File: config.mk
export PLATFORM = ihp-sg13g2
export DESIGN_NAME = dvi_pattern_generator
export DESIGN_NICKNAME = d
export VERILOG_FILES = /design/src/rtl/dvi_pattern_generator_pkg.sv /design/src/rtl/dvi_pattern_generator_timing_counter.sv /design/src/rtl/dvi_pattern_generator.sv
export SDC_FILE = /design/constraint.sdc
export NUM_CORES = 1
export LEC_CHECK = 0
export BUFFER_PORTS_ARGS = -buffer_cell sg13g2_buf_2
export CAP_MARGIN = 15
export CELL_PAD_IN_SITES_DETAIL_PLACEMENT = 2
export CELL_PAD_IN_SITES_GLOBAL_PLACEMENT = 2
export CORE_UTILIZATION = 25
export CTS_CLUSTER_SIZE = 4
export DETAILED_ROUTE_END_ITERATION = 10
export PLACE_DENSITY_LB_ADDON = 0.2
export SLEW_MARGIN = 0
export SYNTH_ARGS = -nofsm -noshare
export SYNTH_HDL_FRONTEND = slang
export SYNTH_SLANG_ARGS = --single-unit
export TNS_END_PERCENT = 100
File: constraint.sdc
create_clock -name iClk -period 1.8 [get_ports iClk]
set_input_delay 0 -clock iClk [delete_from_list [all_inputs] [get_ports iClk]]
set_output_delay 0 -clock iClk [all_outputs]
set_load 0.05 [all_outputs]
File: src/rtl/dvi_pattern_generator_pkg.sv
// Shared definitions for the DVI test-pattern generator: mode codes, colour constants, bar lookup.
// Latency: n/a (types, constants and a combinational helper only).
// Backpressure: n/a.
package dvi_pattern_generator_pkg;

  typedef enum logic [1:0] {
    DVI_MODE_BARS  = 2'd0,
    DVI_MODE_SOLID = 2'd1,
    DVI_MODE_CHECK = 2'd2,
    DVI_MODE_RAMP  = 2'd3
  } dvi_mode_e;

  // Colours are packed {R[7:0], G[7:0], B[7:0]}
  localparam logic [23:0] DVI_WHITE   = 24'hFFFFFF;
  localparam logic [23:0] DVI_YELLOW  = 24'hFFFF00;
  localparam logic [23:0] DVI_CYAN    = 24'h00FFFF;
  localparam logic [23:0] DVI_GREEN   = 24'h00FF00;
  localparam logic [23:0] DVI_MAGENTA = 24'hFF00FF;
  localparam logic [23:0] DVI_RED     = 24'hFF0000;
  localparam logic [23:0] DVI_BLUE    = 24'h0000FF;
  localparam logic [23:0] DVI_BLACK   = 24'h000000;

  // Standard colour-bar order, left to right
  function automatic logic [23:0] bar_color(input logic [2:0] bar);
    logic [23:0] c;
    case (bar)
      3'd0:    c = DVI_WHITE;
      3'd1:    c = DVI_YELLOW;
      3'd2:    c = DVI_CYAN;
      3'd3:    c = DVI_GREEN;
      3'd4:    c = DVI_MAGENTA;
      3'd5:    c = DVI_RED;
      3'd6:    c = DVI_BLUE;
      default: c = DVI_BLACK;
    endcase
    return c;
  endfunction

endpackage

File: src/rtl/dvi_pattern_generator_timing_counter.sv
// dvi_timing_counter: phase/h/v counters with sync, data-enable, x/y and frame-start decode.
// Latency: decode is combinational from the counter registers; counters advance every clock.
// Backpressure: none; en=0 holds all counters at zero so the next enabled clock is a frame start.
module dvi_timing_counter #(
  parameter int H_ACTIVE_COUNT = 24,
  parameter int H_FRONT_PORCH  = 2,
  parameter int H_SYNC         = 8,
  parameter int H_BACK_PORCH   = 4,
  parameter int V_ACTIVE_COUNT = 16,
  parameter int V_FRONT_PORCH  = 2,
  parameter int V_SYNC         = 4,
  parameter int V_BACK_PORCH   = 8
) (
  input  logic        clk,
  input  logic        rst,
  input  logic        en,
  output logic        phase,
  output logic        hs_act,
  output logic        vs_act,
  output logic        de,
  output logic [15:0] x,
  output logic [15:0] y,
  output logic        frame_start
);
  localparam int H_TOTAL = H_FRONT_PORCH + H_SYNC + H_BACK_PORCH + H_ACTIVE_COUNT;
  localparam int V_TOTAL = V_ACTIVE_COUNT + V_FRONT_PORCH + V_SYNC + V_BACK_PORCH;
  localparam int H_BLANK = H_FRONT_PORCH + H_SYNC + H_BACK_PORCH;
  localparam int V_SYNC_START = V_ACTIVE_COUNT + V_FRONT_PORCH;
  localparam int H_W = $clog2(H_TOTAL) + 1;
  localparam int V_W = $clog2(V_TOTAL) + 1;

  logic           phase_q, phase_d;
  logic [H_W-1:0] h_q, h_d;
  logic [V_W-1:0] v_q, v_d;
  logic           h_act, v_act;

  // Next counter state: h steps on the second half-clock, v steps on h wrap
  always_comb begin
    phase_d = phase_q;
    h_d     = h_q;
    v_d     = v_q;
    if (!en) begin
      phase_d = 1'b0;
      h_d     = '0;
      v_d     = '0;
    end else begin
      phase_d = ~phase_q;
      if (phase_q) begin
        if (h_q == H_W'(H_TOTAL - 1)) begin
          h_d = '0;
          v_d = (v_q == V_W'(V_TOTAL - 1)) ? '0 : v_q + 1'b1;
        end else begin
          h_d = h_q + 1'b1;
        end
      end
    end
  end

  // Counter registers
  always_ff @(posedge clk or posedge rst) begin
    if (rst) begin
      phase_q <= 1'b0;
      h_q     <= '0;
      v_q     <= '0;
    end else begin
      phase_q <= phase_d;
      h_q     <= h_d;
      v_q     <= v_d;
    end
  end

  // Region decode: line is porch/sync/porch/active, frame is active/porch/sync/porch
  always_comb begin
    h_act       = (h_q >= H_W'(H_BLANK));
    v_act       = (v_q < V_W'(V_ACTIVE_COUNT));
    hs_act      = (h_q >= H_W'(H_FRONT_PORCH)) && (h_q < H_W'(H_FRONT_PORCH + H_SYNC));
    vs_act      = (v_q >= V_W'(V_SYNC_START)) && (v_q < V_W'(V_SYNC_START + V_SYNC));
    de          = h_act && v_act;
    x           = h_act ? 16'(h_q - H_W'(H_BLANK)) : 16'd0;
    y           = 16'(v_q);
    phase       = phase_q;
    frame_start = en && !phase_q && (h_q == '0) && (v_q == '0);
  end

endmodule

File: src/rtl/dvi_pattern_generator.sv
// dvi_pattern_generator: video timing plus selectable RGB test pattern, each pixel sent as two 12-bit half-words.
// Latency: every output is registered, one clock after the timing counter state it describes.
// Backpressure: none, free-running while iEnable=1; DVI_PATTERN_BORDER_EN adds a 2-pixel white border.
module dvi_pattern_generator
  import dvi_pattern_generator_pkg::*;
#(
  parameter int   H_ACTIVE_COUNT = 24,
  parameter int   H_FRONT_PORCH  = 2,
  parameter int   H_SYNC         = 8,
  parameter int   H_BACK_PORCH   = 4,
  parameter int   V_ACTIVE_COUNT = 16,
  parameter int   V_FRONT_PORCH  = 2,
  parameter int   V_SYNC         = 4,
  parameter int   V_BACK_PORCH   = 8,
  parameter logic HS_POL         = 1'b0,
  parameter logic VS_POL         = 1'b0,
  parameter int   CHECK_LOG2     = 2,
  parameter int   FRAME_CNT_W    = 8
) (
  input  logic                   iClk,
  input  logic                   iRst,
  input  logic                   iEnable,
  input  logic [1:0]             iMode,
  input  logic [23:0]            iColor,
  output logic [11:0]            oData,
  output logic                   oHsync,
  output logic                   oVsync,
  output logic                   oDe,
  output logic                   oFrameStart,
  output logic [FRAME_CNT_W-1:0] oFrameCount
);
  // Remainder pixels fall into the last (black) bar
  localparam int BAR_W = H_ACTIVE_COUNT / 8;

  logic        phase, hs_act, vs_act, de, frame_start;
  logic [15:0] x, y;

  dvi_timing_counter #(
    .H_ACTIVE_COUNT(H_ACTIVE_COUNT), .H_FRONT_PORCH(H_FRONT_PORCH),
    .H_SYNC(H_SYNC), .H_BACK_PORCH(H_BACK_PORCH),
    .V_ACTIVE_COUNT(V_ACTIVE_COUNT), .V_FRONT_PORCH(V_FRONT_PORCH),
    .V_SYNC(V_SYNC), .V_BACK_PORCH(V_BACK_PORCH)
  ) u_timing (
    .clk(iClk), .rst(iRst), .en(iEnable),
    .phase(phase), .hs_act(hs_act), .vs_act(vs_act), .de(de),
    .x(x), .y(y), .frame_start(frame_start)
  );

  dvi_mode_e              mode_q, mode_d;
  logic [23:0]            color_q, color_d;
  logic [11:0]            data_q, data_d;
  logic                   hsync_q, hsync_d, vsync_q, vsync_d;
  logic                   de_q, de_d, fs_q, fs_d;
  logic [FRAME_CNT_W-1:0] fcnt_q, fcnt_d;
  logic [15:0]            bar_full;
  logic [2:0]             bar_idx;
  logic [23:0]            rgb;

  // Colour of the current pixel under the latched mode
  always_comb begin
    bar_full = x / 16'(BAR_W);
    bar_idx  = (bar_full > 16'd7) ? 3'd7 : bar_full[2:0];
    rgb      = DVI_BLACK;
    case (mode_q)
      DVI_MODE_BARS:  rgb = bar_color(bar_idx);
      DVI_MODE_SOLID: rgb = phase ? color_q : iColor;
      DVI_MODE_CHECK: rgb = (|(((x ^ y) >> CHECK_LOG2) & 16'd1)) ? DVI_WHITE : DVI_BLACK;
      DVI_MODE_RAMP:  rgb = {x[7:0], x[7:0], x[7:0]};
    endcase
`ifdef DVI_PATTERN_BORDER_EN
    if ((x < 16'd2) || (x >= 16'(H_ACTIVE_COUNT - 2)) ||
        (y < 16'd2) || (y >= 16'(V_ACTIVE_COUNT - 2))) begin
      rgb = DVI_WHITE;
    end
`endif
  end

  // Output register next state; disabling returns everything to reset values
  always_comb begin
    mode_d  = mode_q;
    color_d = color_q;
    data_d  = 12'h000;
    hsync_d = ~HS_POL;
    vsync_d = ~VS_POL;
    de_d    = 1'b0;
    fs_d    = 1'b0;
    fcnt_d  = fcnt_q;
    if (!iEnable) begin
      mode_d  = DVI_MODE_BARS;
      color_d = '0;
      fcnt_d  = '0;
    end else begin
      if (frame_start) begin
        mode_d = dvi_mode_e'(iMode);
        fcnt_d = fcnt_q + 1'b1;
      end
      if (!phase) color_d = iColor;
      // Low half-word {G[3:0],B} first, then {R,G[7:4]}
      if (de) data_d = phase ? rgb[23:12] : rgb[11:0];
      hsync_d = hs_act ? HS_POL : ~HS_POL;
      vsync_d = vs_act ? VS_POL : ~VS_POL;
      de_d    = de;
      fs_d    = frame_start;
    end
  end

  // Output and mode/colour registers
  always_ff @(posedge iClk or posedge iRst) begin
    if (iRst) begin
      mode_q  <= DVI_MODE_BARS;
      color_q <= '0;
      data_q  <= 12'h000;
      hsync_q <= ~HS_POL;
      vsync_q <= ~VS_POL;
      de_q    <= 1'b0;
      fs_q    <= 1'b0;
      fcnt_q  <= '0;
    end else begin
      mode_q  <= mode_d;
      color_q <= color_d;
      data_q  <= data_d;
      hsync_q <= hsync_d;
      vsync_q <= vsync_d;
      de_q    <= de_d;
      fs_q    <= fs_d;
      fcnt_q  <= fcnt_d;
    end
  end

  assign oData       = data_q;
  assign oHsync      = hsync_q;
  assign oVsync      = vsync_q;
  assign oDe         = de_q;
  assign oFrameStart = fs_q;
  assign oFrameCount = fcnt_q;

endmodule

=== Word level (Yosys, flattened, before mapping) ===
Index checks and enable logic that the tools add are counted.

* Bits in registers: 64
* Input port bits: 29
* Output and inout bits: 24
* Logic and storage cells: 79

* $add $sub $neg: 4
* Div/mod/pow operators: 1
* Magnitude comparators: 7
* Equality and inequality tests: 14
* Mux-type cells: 28
* Bitwise operators: 2
* Reduce and logical (&&, ||, !) cells: 12

{| class="wikitable"
|+ Operators by type and width
! kind !! count
|-
| $pmux W24 S7 || 1
|-
| $pmux W24 S4 || 1
|-
| $mux W24 || 3
|-
| $mux W12 || 3
|-
| $mux W6 || 4
|-
| $mux W7 || 3
|-
| $div A16 B2 Y16 const B || 1
|-
| $gt A16 B3 Y1 const B || 1
|-
| $mux W16 || 1
|-
| $mux W8 || 2
|-
| $lt A6 B5 Y1 const B || 2
|-
| $eq A3 B3 Y1 const B || 3
|-
| $add A8 B1 Y8 const B || 1
|-
| $sub A7 B4 Y8 const B || 1
|-
| $add A7 B1 Y7 const B || 1
|-
| $eq A7 B6 Y1 const B || 1
|-
| $ge A7 B2 Y1 const B || 1
|-
| $ge A7 B4 Y1 const B || 1
|-
| $logic_not A7 Y1 || 1
|-
| $lt A7 B4 Y1 const B || 1
|-
| $mux W1 || 7
|-
| $add A6 B1 Y6 const B || 1
|-
| $eq A3 B2 Y1 const B || 2
|-
| $eq A6 B5 Y1 const B || 1
|-
| other kinds (15) || 24
|}

=== Depth between registers and ports, before layout ===
Gate-level depths: netlist of the first run.

* Depth in word-level cells: 11
* Gate-level depth with buffers: 11
* Depth with buffers taken out: 7

=== Cells and area by module ===
From an unflattened synthesis of the first run, not the netlist that was laid out.

* Cells, all modules: 573
* Area, all modules: 7,904.8 um^2

{| class="wikitable"
|+ By module, submodules not included
! module !! times used !! cells each !! area an instance (um^2) !! sequential area each (um^2)
|-
| dvi_pattern_generator || 1 || 438 || 6,088.7 || 2,057.5
|-
| dvi_timing_counter || 1 || 135 || 1,816.1 || 685.8
|}

=== Worst setup path after synthesis of the first run ===
OpenSTA, ideal clock, no wires.

* Path type: flip-flop to flip-flop
* From: reg u_timing.h_q[6]
* To: reg fcnt_q[7], in the netlist oFrameCount[7]
* Setup time: 0.117 ns
* Arrival time: 1.390 ns
* Data required time: 1.683 ns
* Setup slack: 0.293 ns
* Cell stages (with the launch flop): 10
* Buffers on the path: 3
* Period minus slack after synthesis: 1.507 ns
* Cell sequence: dfrbpq_1 > buf_8 > or3_1 > buf_4 > nor4_2 > and4_1 > buf_2 > nand4_1 > xnor2_1 > and2_1

* Longest elaborated chain between the ends: 4

{| class="wikitable"
|+ Ends and longest elaborated chain
! item !! RTL line !! RTL
|-
| start, declared || dvi_pattern_generator_timing_counter.sv:33 || <nowiki>logic [H_W-1:0] h_q, h_d;</nowiki>
|-
| start signal, assigned || dvi_pattern_generator_timing_counter.sv:63 || <nowiki>h_q <= '0;</nowiki>
|-
| start signal, assigned || dvi_pattern_generator_timing_counter.sv:67 || <nowiki>h_q <= h_d;</nowiki>
|-
| $logic_not A7 Y1 || dvi_pattern_generator_timing_counter.sv:82 || <nowiki>frame_start = en && !phase_q && (h_q == '0) && (v_q == '0);</nowiki>
|-
| $logic_and A1 B1 Y1 (2 in series) || dvi_pattern_generator_timing_counter.sv:82 ||
|-
| $ne A2 B1 Y1 (no source line) || n/a ||
|-
| end signal, assigned || dvi_pattern_generator.sv:126 || <nowiki>fcnt_q <= fcnt_d;</nowiki>
|-
| end, declared || dvi_pattern_generator.sv:54 || <nowiki>logic [FRAME_CNT_W-1:0] fcnt_q, fcnt_d;</nowiki>
|}

Every way passes these cells.
A chain may end at the register's enable or synchronous reset.

=== Final worst setup path of the first run ===
* From: reg u_timing.h_q[1]
* To: reg data_q[6], in the netlist oData[6]

* Longest elaborated chain between the ends: 11
* Elaborated cells on any way between the ends: 21
* Those cells by class: add/sub: 1; div: 1; order compare: 2; eq/ne: 6; mux: 8; bitwise: 1; reduce/logical: 2

{| class="wikitable"
|+ Ends and longest elaborated chain
! item !! RTL line !! RTL
|-
| $sub A7 B4 Y8 or $ge A7 B4 Y1 (tied branches) || dvi_pattern_generator_timing_counter.sv:79, dvi_pattern_generator_timing_counter.sv:74 ||
|-
| $mux W16 || dvi_pattern_generator_timing_counter.sv:79 || <nowiki>x = h_act ? 16'(h_q - H_W'(H_BLANK)) : 16'd0;</nowiki>
|-
| $div A16 B2 Y16 || dvi_pattern_generator.sv:61 || <nowiki>bar_full = x / 16'(BAR_W);</nowiki>
|-
| $gt A16 B3 Y1 || dvi_pattern_generator.sv:62 || <nowiki>bar_idx = (bar_full > 16'd7) ? 3'd7 : bar_full[2:0];</nowiki>
|-
| $mux W3 || dvi_pattern_generator.sv:62 ||
|-
| $eq A3 B3 Y1 (tied with other cells) || dvi_pattern_generator_pkg.sv:26 || <nowiki>case (bar)</nowiki>
|-
| $pmux W24 S7 || dvi_pattern_generator_pkg.sv:26 ||
|-
| $pmux W24 S4 || dvi_pattern_generator.sv:64 || <nowiki>case (mode_q)</nowiki>
|-
| $mux W12 || dvi_pattern_generator.sv:99 || <nowiki>if (de) data_d = phase ? rgb[23:12] : rgb[11:0];</nowiki>
|-
| $mux W12 (*) || dvi_pattern_generator.sv:99 ||
|-
| $mux W12 (*) || dvi_pattern_generator.sv:88 || <nowiki>if (!iEnable) begin</nowiki>
|-
| named net data_d[6] || dvi_pattern_generator.sv:51 || <nowiki>logic [11:0] data_q, data_d;</nowiki>
|-
| end signal, assigned || dvi_pattern_generator.sv:121 || <nowiki>data_q <= data_d;</nowiki>
|-
| end, declared || dvi_pattern_generator.sv:51 ||
|}

The timed path passes the listed nets; every way through them passes the cells marked *.

==> flow_summary.yaml, run 1 <==
synth:
  ys_ff_latch: 60
  synth_cell_types: 33
  synth_nets: 455
  synth_area_per_cell_sq_um: 16.1
  synth-warning-count: 1
  yosys.area.top_type: "dfrbpq_1"
  synth.most_common_cell: "dfrbpq_1"
  netlist_top_cells_count: "dfrbpq_1, and2_1, mux2_1"
  synth_top_cell_area_share: 0.429
  ys.flop_type: "dfrbpq_1"
  syn_area_sq_um: 6860
  ys_seq_area_frac: 0.429
  synth_area_leaders: "dfrbpq_1, mux2_1, and2_1"
  syn_inst: 426
setup_path:
  worstPathArrival_ns: 1.84
  worstSetupStartpointType: "flop"
  r2r_end: "oData[6]"
  r2r_setup_slack_ns: 0.14
  end_kind: "flop"
  r2r_start: "u_timing.h_q[1]"
  reg2regPathDepth: 8
  criticalPathCategory: "flop to flop"
  critPathMaxFanout: 8
  worstPathRequired_ns: 1.98
timing:
  tightest_slew_ns: 0.252
  holdWs_ns: 0.00928
  period_minus_slack_ns: 1.66
  setup-violations-final: 0
  slew_headroom: 0.899
  period_share: 0.920
  skew_ns: 0.00396
  drv_fanout: 1
  fmax_ghz: 0.604
  final_hold_viol_count: 0
  setup_tns_ns: 0
  rsz0062_at_grt: "no"
  drv_slew: 0
detailed_routing:
  drc: 0
  ant_nets: 0
  routedWlPerCell_um: 31.0
  viasPerCell: 6.10
  wirelength_um: 16500
  via_count: 3251
  first_iter_violations: 133
  dr.pass1.iters: 4
hold_path:
  min_path_cells: 3
  min-delay-start: "iColor[3]"
  whs_endpoint: "color_q[3]"
  hp-class: "primary input to flop"
floorplan:
  tap_cells: 0
  die_w_um: 201
  start_util: 0.256
  ioPinCount: 53
  die_area_sq_um: 40300
  core_sq_um: 26800
  rows: 43
  die_h_um: 201
job:
  cap_viol_max_count: 0
cts:
  insertion_delay_ns: 0.30
  cts_buffers: 17
  cts-root-buf: "buf_8"
  clock-sinks: 60
  clockBufferDepth: 2
  htree_levels: 4
  clkTransAtPathRegs_ns: 0.03
  cts_tree: "done"
power_and_ir_drop:
  cellLeakagePower_nw: 1190
  power_density_nw_per_um2: 480
  irDropWorstVdd_uv: 8770
  power_w: 0.00407
status:
  violations: "max-fanout violations"
  status: "finished, violations left"
cells_and_area:
  area_delta_synth_final_pct: 23.7
  drive_gt1_frac: 0.186
  fin_nets: 560
  n_fill_cell: 1870
  diodes: 0
placed_design:
  gp_congestion: 0.504
  portBuffers: 52
  dp_hpwl_um: 13100
grt:
  grt_pass1_vias: 3787
  overflow: 0
  grt_use_total: 0.0584
  antenna_found_initial: 0
  grt_pass1_wl_um: 26200
  grt_max_degree: 17
-- how the worst max path moves through the flow --
stage,start,end,slack [ns],depth (start not counted)
5_1_grt,u_timing.h_q[1],oData[6],0.004,9
2_1_floorplan,u_timing.h_q[6],oFrameCount[7],0.29,9
3_3_place_gp,u_timing.h_q[1],oData[5],0.12,8
3_5_place_dp,u_timing.h_q[4],oData[6],0.09,10
4_1_cts,u_timing.h_q[4],oData[6],0.09,10
6_report,u_timing.h_q[1],oData[6],0.14,8
-- power breakdown --
part | switching (W) | internal (W)
sequential | 0.0000232 | 0.00186
combinational | 0.000175 | 0.000160
clock | 0.000518 | 0.00134
total | 0.000716 | 0.00336
-- cells by family after synthesis --
group	count (synthesis)	synth area share
xor+xnor	28	0.0593
compound gates	65	0.0971
simple gates	196	0.271
buf+inv	51	0.0754
mux	26	0.0688
flops	60	0.429
-- layer usage --
layer   vias to the layer above  wire length (um)  track usage
Metal1                     1718                 -            -
Metal2                     1521              8710        0.138
Metal3                       12              7770       0.0989
Metal4                        0                43            0
Metal5                        -                 0            0
-- cell usage in the layout (no fill, tap or decap), types with 21 or more instances in the layout --
cell,instances
buf_1,40
and2_1,46
mux2_1,26
nor2_1,21
nand2_1,24
buf_2,59
a21oi_1,21
o21ai_1,22
nor2b_1,21
dfrbpq_1,58
-- metrics by stage --
stage / utilization / cells / setup WS, ns / instance area [sq um]
3_5_place_dp: 0.273 / 491 / 0.0886 / 7320
5_1_grt: 0.316 / 533 / 0.00443 / 8480
2_1_floorplan: - / 426 / 0.293 / 6860
3_3_place_gp: 0.273 / 491 / 0.120 / 7320
6_report: 0.316 / 533 / 0.144 / 8480
4_1_cts: 0.313 / 531 / 0.0869 / 8410
-- final cells by class --
cell class | instances | area (sq um) | share of cell area
multi-input combinational | 315 | 3440 | 0.405
clock buffer | 17 | 749 | 0.0883
inverter | 11 | 59.9 | 0.00706
clock inverter | 4 | 21.8 | 0.00257
timing repair buffer | 126 | 1270 | 0.150
sequential | 60 | 2940 | 0.347
-- registers in the layout (all words and copies together), names as in the netlist --
| name | count |
|---|---|
| color_q | 20 |
| mode_q | 2 |
| oData | 12 |
| oDe | 1 |
| oFrameCount | 8 |
| oFrameStart | 1 |
| oHsync | 1 |
| oVsync | 1 |
| u_timing.h_q | 7 |
| u_timing.phase | 1 |
| u_timing.v_q | 6 |
-- worst max-delay path, cell delays in order, from the launching register on --
cell,delay [ns]
dfrbpq_1,0.31
buf_8,0.15
xor2_1,0.13
a21oi_1,0.12
or3_2,0.26
a21oi_1,0.22
nor2b_1,0.16
a22oi_1,0.07
and4_1,0.11
-- repair_timing --
action	in CTS	in global routing
endpoints found under the hold margin	25	1
gates resized for setup	0	14
hold buffers	19	1
endpoints found under the setup margin	0	12
setup buffers	0	1
(Power assumes the default switching activity.)
==> inputs of run 2 (changes only) <==
--- a/config.mk
+++ b/config.mk
@@ -5,6 +5,7 @@
 export SDC_FILE = /design/constraint.sdc
 export NUM_CORES = 1
 export LEC_CHECK = 0
+export ABC_AREA = 1
 export BUFFER_PORTS_ARGS = -buffer_cell sg13g2_buf_2
 export CAP_MARGIN = 15
 export CELL_PAD_IN_SITES_DETAIL_PLACEMENT = 2
@@ -12,6 +13,7 @@
 export CORE_UTILIZATION = 25
 export CTS_CLUSTER_SIZE = 4
 export DETAILED_ROUTE_END_ITERATION = 10
+export GPL_TIMING_DRIVEN = 0
 export PLACE_DENSITY_LB_ADDON = 0.2
 export SLEW_MARGIN = 0
 export SYNTH_ARGS = -nofsm -noshare
==> run 2 against run 1 <==
Against the previous run: the run ends with max-fanout violations, negative setup slack unresolved; worst hold slack better by 0.020 ns; global-route usage increased by 0.57 points; area after synthesis shrank 15%; critical path depth grew 14; critical path type unchanged; largest power group unchanged; synthesized cell count shrank 1.4%; non-clock buffer count grew 43; first-iteration DRC count is 14% higher; setup slack worse by 0.24 ns; highest routed layer is now Metal5; clock power barely moved.
==> flow_summary.yaml, run 2 <==
status:
  status: "finished, violations left"
  violations: "max-fanout violations, negative setup slack"
placed_design:
  gp_congestion: 0.495
  portBuffers: 52
  place_inst: 495
  post_dp_cell_area_sq_um: 6480
  dp_hpwl_um: 12200
  dp_slack_ns: -0.394
floorplan:
  start_util: 0.254
  core_sq_um: 23000
  die_h_um: 188
  die_w_um: 188
  ioPinCount: 53
  die_area_sq_um: 35300
  tap_cells: 0
  rows: 40
synth:
  synth_top_cell_area_share: 0.503
  synth_nets: 449
  synth-warning-count: 1
  synth_cell_types: 24
  synth_area_leaders: "dfrbpq_1, nand2_1, nor2_1"
  netlist_top_cells_count: "inv_1, nand2_1, dfrbpq_1"
  ys_ff_latch: 60
  syn_area_sq_um: 5840
  ys_seq_area_frac: 0.503
  yosys.area.top_type: "dfrbpq_1"
  syn_inst: 420
  synth.most_common_cell: "inv_1"
  synth_area_per_cell_sq_um: 13.9
  ys.flop_type: "dfrbpq_1"
detailed_routing:
  ant_nets: 0
  dr.pass1.iters: 4
  top_layer_used: "Metal5"
  detailroute.wirelength.metal3_um: 7120
  drc: 0
  wl_metal4_um: 242
  wirelength_um: 17200
  metal2Wirelength_um: 9850
  via_count: 3396
  routedWlPerCell_um: 28.7
  first_iter_violations: 152
  viasPerCell: 5.66
timing:
  skew_ns: 0.00385
  tightest_slew_ns: 0.256
  final_hold_viol_count: 0
  layout_setup_ws_ns: -0.0980
  fmax_ghz: 0.527
  setup-violations-final: 14
  drv_slew: 0
  rsz0062_at_grt: "yes"
  holdWs_ns: 0.0290
  period_share: 1.05
  period_minus_slack_ns: 1.90
  drv_fanout: 1
  slew_headroom: 0.898
cts:
  cts_tree: "done"
  clkTransAtPathRegs_ns: 0.03
  cts-root-buf: "buf_8"
  clock-sinks: 60
  insertion_delay_ns: 0.29
  htree_levels: 4
  clockBufferDepth: 2
  cts_buffers: 17
grt:
  grt_use_total: 0.0641
  grt_pass1_vias: 3703
  grt_max_degree: 17
  grt_pass1_wl_um: 25600
  antenna_found_initial: 0
  overflow: 0
cells_and_area:
  layout_common_cells: "buf_1, inv_1, dfrbpq_1, buf_2, nand2_1"
  n_fill_cell: 1617
  finalNonFillerCells: 600
  largest_reg_flops: 20
  top_register: "color_q"
  drive_gt1_frac: 0.200
  finalInstanceArea_sq_um: 8320
  area_delta_synth_final_pct: 42.4
  fin_nets: 627
  final_common_cell: "buf_1"
  diodes: 0
  utilization: 0.362
setup_path:
  cp_num_buf_inv: 19
  worstPathRequired_ns: 1.97
  cpMostUsedCell: "buf_1"
  worstSetupStartpointType: "flop"
  end_kind: "flop"
  max_stage_delay_ns: 0.19
  criticalPathCategory: "flop to flop"
  cp_slowest_cell: "dfrbpq_2"
  worstPathArrival_ns: 2.07
  critPathTopFamily: "buffers and inverters"
  cp_cell_sequence: "buf_1 > buf_1 > buf_1 > buf_1 > buf_1 > buf_1 > buf_1 > buf_1 > buf_1 > buf_1 > buf_1 > buf_1 > buf_1 > buf_1 > buf_1 > buf_1 > buf_1 > buf_1 > buf_1 > nand2_2 > xnor2_1 > nor2_1"
  critPathMaxFanout: 2
power_and_ir_drop:
  power_density_nw_per_um2: 560
  cellLeakagePower_nw: 954
  irDropWorstVdd_uv: 67200
job:
  cap_viol_max_count: 0
hold_path:
  hp-class: "primary input to flop"
run 2: cell count changes after synthesis, moves of 16 or more:
cell | previous run | this run
a21oi_1 | 22 | 42
and2_1 | 46 | 1
inv_1 | 11 | 70
mux2_1 | 26 | 0
nand2_1 | 24 | 66
nor2_1 | 21 | 55
nor2b_1 | 22 | 2
nor3_1 | 7 | 26
xnor2_1 | 20 | 4
run 2: logic make-up after synthesis:
| kind of cell | after synthesis | share of synthesized area |
|---|---|---|
| buffers and inverters | 80 | 0.0805 |
| AO/OA/AOI/OAI | 79 | 0.132 |
| AND/OR/NAND/NOR | 197 | 0.275 |
| XOR/XNOR | 4 | 0.00994 |
| flip-flops | 60 | 0.503 |
run 2: report_power, final:
part,internal [W],switching [W]
clock,0.00133,0.000520
sequential,0.00196,0.0000601
combinational,0.000337,0.000449
total,0.00363,0.00103
run 2: worst paths after layout:
kind                                  from               to  slack, ns  depth (start not counted)
min                              iColor[9]         oData[9]       0.03                          5
min in group asynchronous             iRst  u_timing.h_q[1]       0.22                          4
max reg2reg                u_timing.h_q[1]  u_timing.h_q[2]       -0.1                         22
max in group asynchronous             iRst         oData[5]       1.04                          6
max                        u_timing.h_q[1]  u_timing.h_q[2]       -0.1                         22
min reg2reg                 oFrameCount[7]   oFrameCount[7]       0.29                          1
run 2: metal layers:
layer,global-route usage,vias up
Metal1,-,1769
Metal2,0.165,1604
Metal3,0.0979,21
Metal4,0.00101,2
Metal5,0,-
run 2: timing repair:
item,4_1_cts,5_1_grt
setup buffers,27,35
gates cloned,0,0
endpoints found under the setup margin,16,14
endpoints found under the hold margin,26,0
pin swaps,11,11
resized for setup,20,22
hold buffers,26,0
run 2: cell type report:
class / instances / area, sq um / area share
multi-input cells: 280 / 2560 / 0.307
clock inverters: 4 / 21.8 / 0.00262
flip-flops and latches: 60 / 2940 / 0.354
repair buffers: 162 / 1610 / 0.194
clock buffers: 17 / 749 / 0.0901
inverters: 70 / 386 / 0.0465
plain buffers: 7 / 50.8 / 0.00611
run 2: worst register-to-register path: cells and delay by family (launching register included):
| kind | cells | stage delay, ns |
|---|---|---|
| buf+inv | 19 | 1.37 |
| flops | 1 | 0.19 |
| xor+xnor | 1 | 0.11 |
| simple gates | 2 | 0.13 |
run 2: metrics by stage:
step           setup TNS [ns]  power [W]
5_1_grt                 -2.48    0.00484
3_3_place_gp            -2.88    0.00252
4_1_cts                     0    0.00449
6_report               -0.668    0.00466
3_5_place_dp            -4.77    0.00254
2_1_floorplan               0    0.00235
==> inputs of run 3 (changes only) <==
--- a/config.mk
+++ b/config.mk
@@ -10,7 +10,7 @@
 export CAP_MARGIN = 15
 export CELL_PAD_IN_SITES_DETAIL_PLACEMENT = 2
 export CELL_PAD_IN_SITES_GLOBAL_PLACEMENT = 2
-export CORE_UTILIZATION = 25
+export CORE_UTILIZATION = 36
 export CTS_CLUSTER_SIZE = 4
 export DETAILED_ROUTE_END_ITERATION = 10
 export GPL_TIMING_DRIVEN = 0
==> run 3 against run 2 <==
Against the previous run: the flow still finishes with violations (max-fanout violations, negative setup slack); global-route usage rose by 2.7 points; total power fell by 18%; sequential power barely moved; non-clock buffer count fell by 12; final area fell by 4.6%; routed wire length rose by 3.5%; core utilization rose by 14 points; worst hold slack improved by 0.16 ns; clock skew rose by 0.0038 ns.
==> flow_summary.yaml, run 3 (synthesis results as in run 2) <==
floorplan:
  tap_cells: 0
  rows: 33
  core_sq_um: 15800
  die_w_um: 162
  ioPinCount: 53
  die_h_um: 162
  die_area_sq_um: 26400
  start_util: 0.369
detailed_routing:
  routedWlPerCell_um: 30.3
  wirelength_um: 17800
  via_count: 3535
  first_iter_violations: 261
  viasPerCell: 6.01
  ant_nets: 0
  drc: 0
  dr.pass1.iters: 4
cts:
  cts_buffers: 17
  cts_tree: "done"
  htree_levels: 4
  clockBufferDepth: 2
  clock-sinks: 60
  insertion_delay_ns: 0.34
  clkTransAtPathRegs_ns: 0.03
  cts-root-buf: "buf_4"
cells_and_area:
  top_register: "color_q"
  final_common_cell: "inv_1"
  layout_common_cells: "inv_1, buf_1, dfrbpq_1, buf_2, nor2_1"
  finalInstanceArea_sq_um: 7930
  largest_reg_flops: 20
  fin_nets: 615
  drive_gt1_frac: 0.207
  diodes: 0
  area_delta_synth_final_pct: 35.8
timing:
  holdWs_ns: 0.184
  tightest_slew_ns: 0.301
  drv_slew: 0
  drv_fanout: 1
  period_share: 1.12
  period_minus_slack_ns: 2.01
  fmax_ghz: 0.498
  final_hold_viol_count: 0
  skew_ns: 0.00765
  layout_setup_ws_ns: -0.209
  slew_headroom: 0.880
  rsz0062_at_grt: "yes"
  setup-violations-final: 12
grt:
  antenna_found_initial: 0
  grt_max_degree: 17
  grt_use_total: 0.0911
  overflow: 0
  grt_pass1_vias: 3656
  grt_pass1_wl_um: 26600
setup_path:
  criticalPathCategory: "flop to flop"
  end_kind: "flop"
  worstSetupStartpointType: "flop"
  worstPathArrival_ns: 2.22
  r2r_start: "u_timing.h_q[1]"
  reg2regPathDepth: 17
  critPathMaxFanout: 8
  r2r_end: "oData[4]"
  r2r_setup_slack_ns: -0.21
  worstPathRequired_ns: 2.01
placed_design:
  post_dp_cell_area_sq_um: 6480
  portBuffers: 52
  gp_congestion: 0.483
  dp_hpwl_um: 11500
power_and_ir_drop:
  cellLeakagePower_nw: 527
  power_density_nw_per_um2: 479
  irDropWorstVdd_uv: 8630
status:
  status: "finished, violations left"
  violations: "max-fanout violations, negative setup slack"
hold_path:
  hp-class: "primary input to asynchronous set/reset pin"
job:
  cap_viol_max_count: 0
-- run 3: cell types whose count changed in the layout (fill, tap and decap cells not counted), sizes merged --
cell	previous run	this run
buf	160	145
dlygate4sd3	26	29
-- run 3: what timing repair did --
action                                  4_1_cts  5_1_grt
hold endpoints to repair                     29        0
pin swaps                                     8       13
endpoints found under the setup margin       15       14
hold buffers                                 29        0
gates resized for setup                      22       24
setup buffers                                27       21
-- run 3: area by class of cell --
class,count,area (sq um)
inverter,70,383
fill,1045,7870
multi-input combinational,280,2560
timing repair buffer,149,1570
clock buffer,17,392
sequential,60,2940
clock inverter,4,21.8
buffer,8,58.1
-- run 3: worst max-delay path: stages, from the launching register on --
cell,delay (ns)
dfrbpq_2,0.21
buf_16,0.08
nand3_1,0.14
nand3_1,0.15
nand2_2,0.09
inv_2,0.05
nand3_1,0.14
nand2b_2,0.08
xnor2_1,0.13
nand3_1,0.12
buf_4,0.11
buf_1,0.10
a21oi_2,0.09
nand2_2,0.11
buf_2,0.11
nand2_2,0.03
nand2_1,0.06
a21oi_2,0.07
-- run 3: per-stage QoR --
step / setup TNS (ns) / std cells / util / power, W / setup slack, ns
5_1_grt: -3.31 / 588 / 0.502 / 0.00395 / -0.293
4_1_cts: 0 / 571 / 0.486 / 0.00374 / 0.00195
2_1_floorplan: 0 / 420 / - / 0.00235 / 0.200
3_5_place_dp: -4.23 / 495 / 0.410 / 0.00254 / -0.361
3_3_place_gp: -1.61 / 472 / 0.399 / 0.00250 / -0.177
6_report: -2.00 / 588 / 0.502 / 0.00380 / -0.209
-- run 3: power breakdown --
group          total (W)  internal (W)  switching [W]
combinational   0.000695      0.000285       0.000410
clock            0.00108      0.000676       0.000407
sequential       0.00202       0.00195      0.0000632
total            0.00380       0.00292       0.000880
-- run 3: how the worst max path moves through the flow --
stage                          from        to  slack (ns)
detailed placement  u_timing.h_q[1]  oData[4]       -0.36
floorplan           u_timing.h_q[1]  oData[4]        0.20
global placement    u_timing.h_q[3]  oData[4]       -0.18
global route        u_timing.h_q[1]  oData[4]       -0.29
CTS                 u_timing.h_q[1]  oData[4]       0.002
finish              u_timing.h_q[1]  oData[4]       -0.21
-- run 3: per-layer routing --
layer	global-route usage	wire, um	vias up
Metal2	0.254	10100	1693
Metal3	0.123	6760	101
Metal1	-	-	1741
Metal4	0.00309	917	0
Metal5	0	0	-
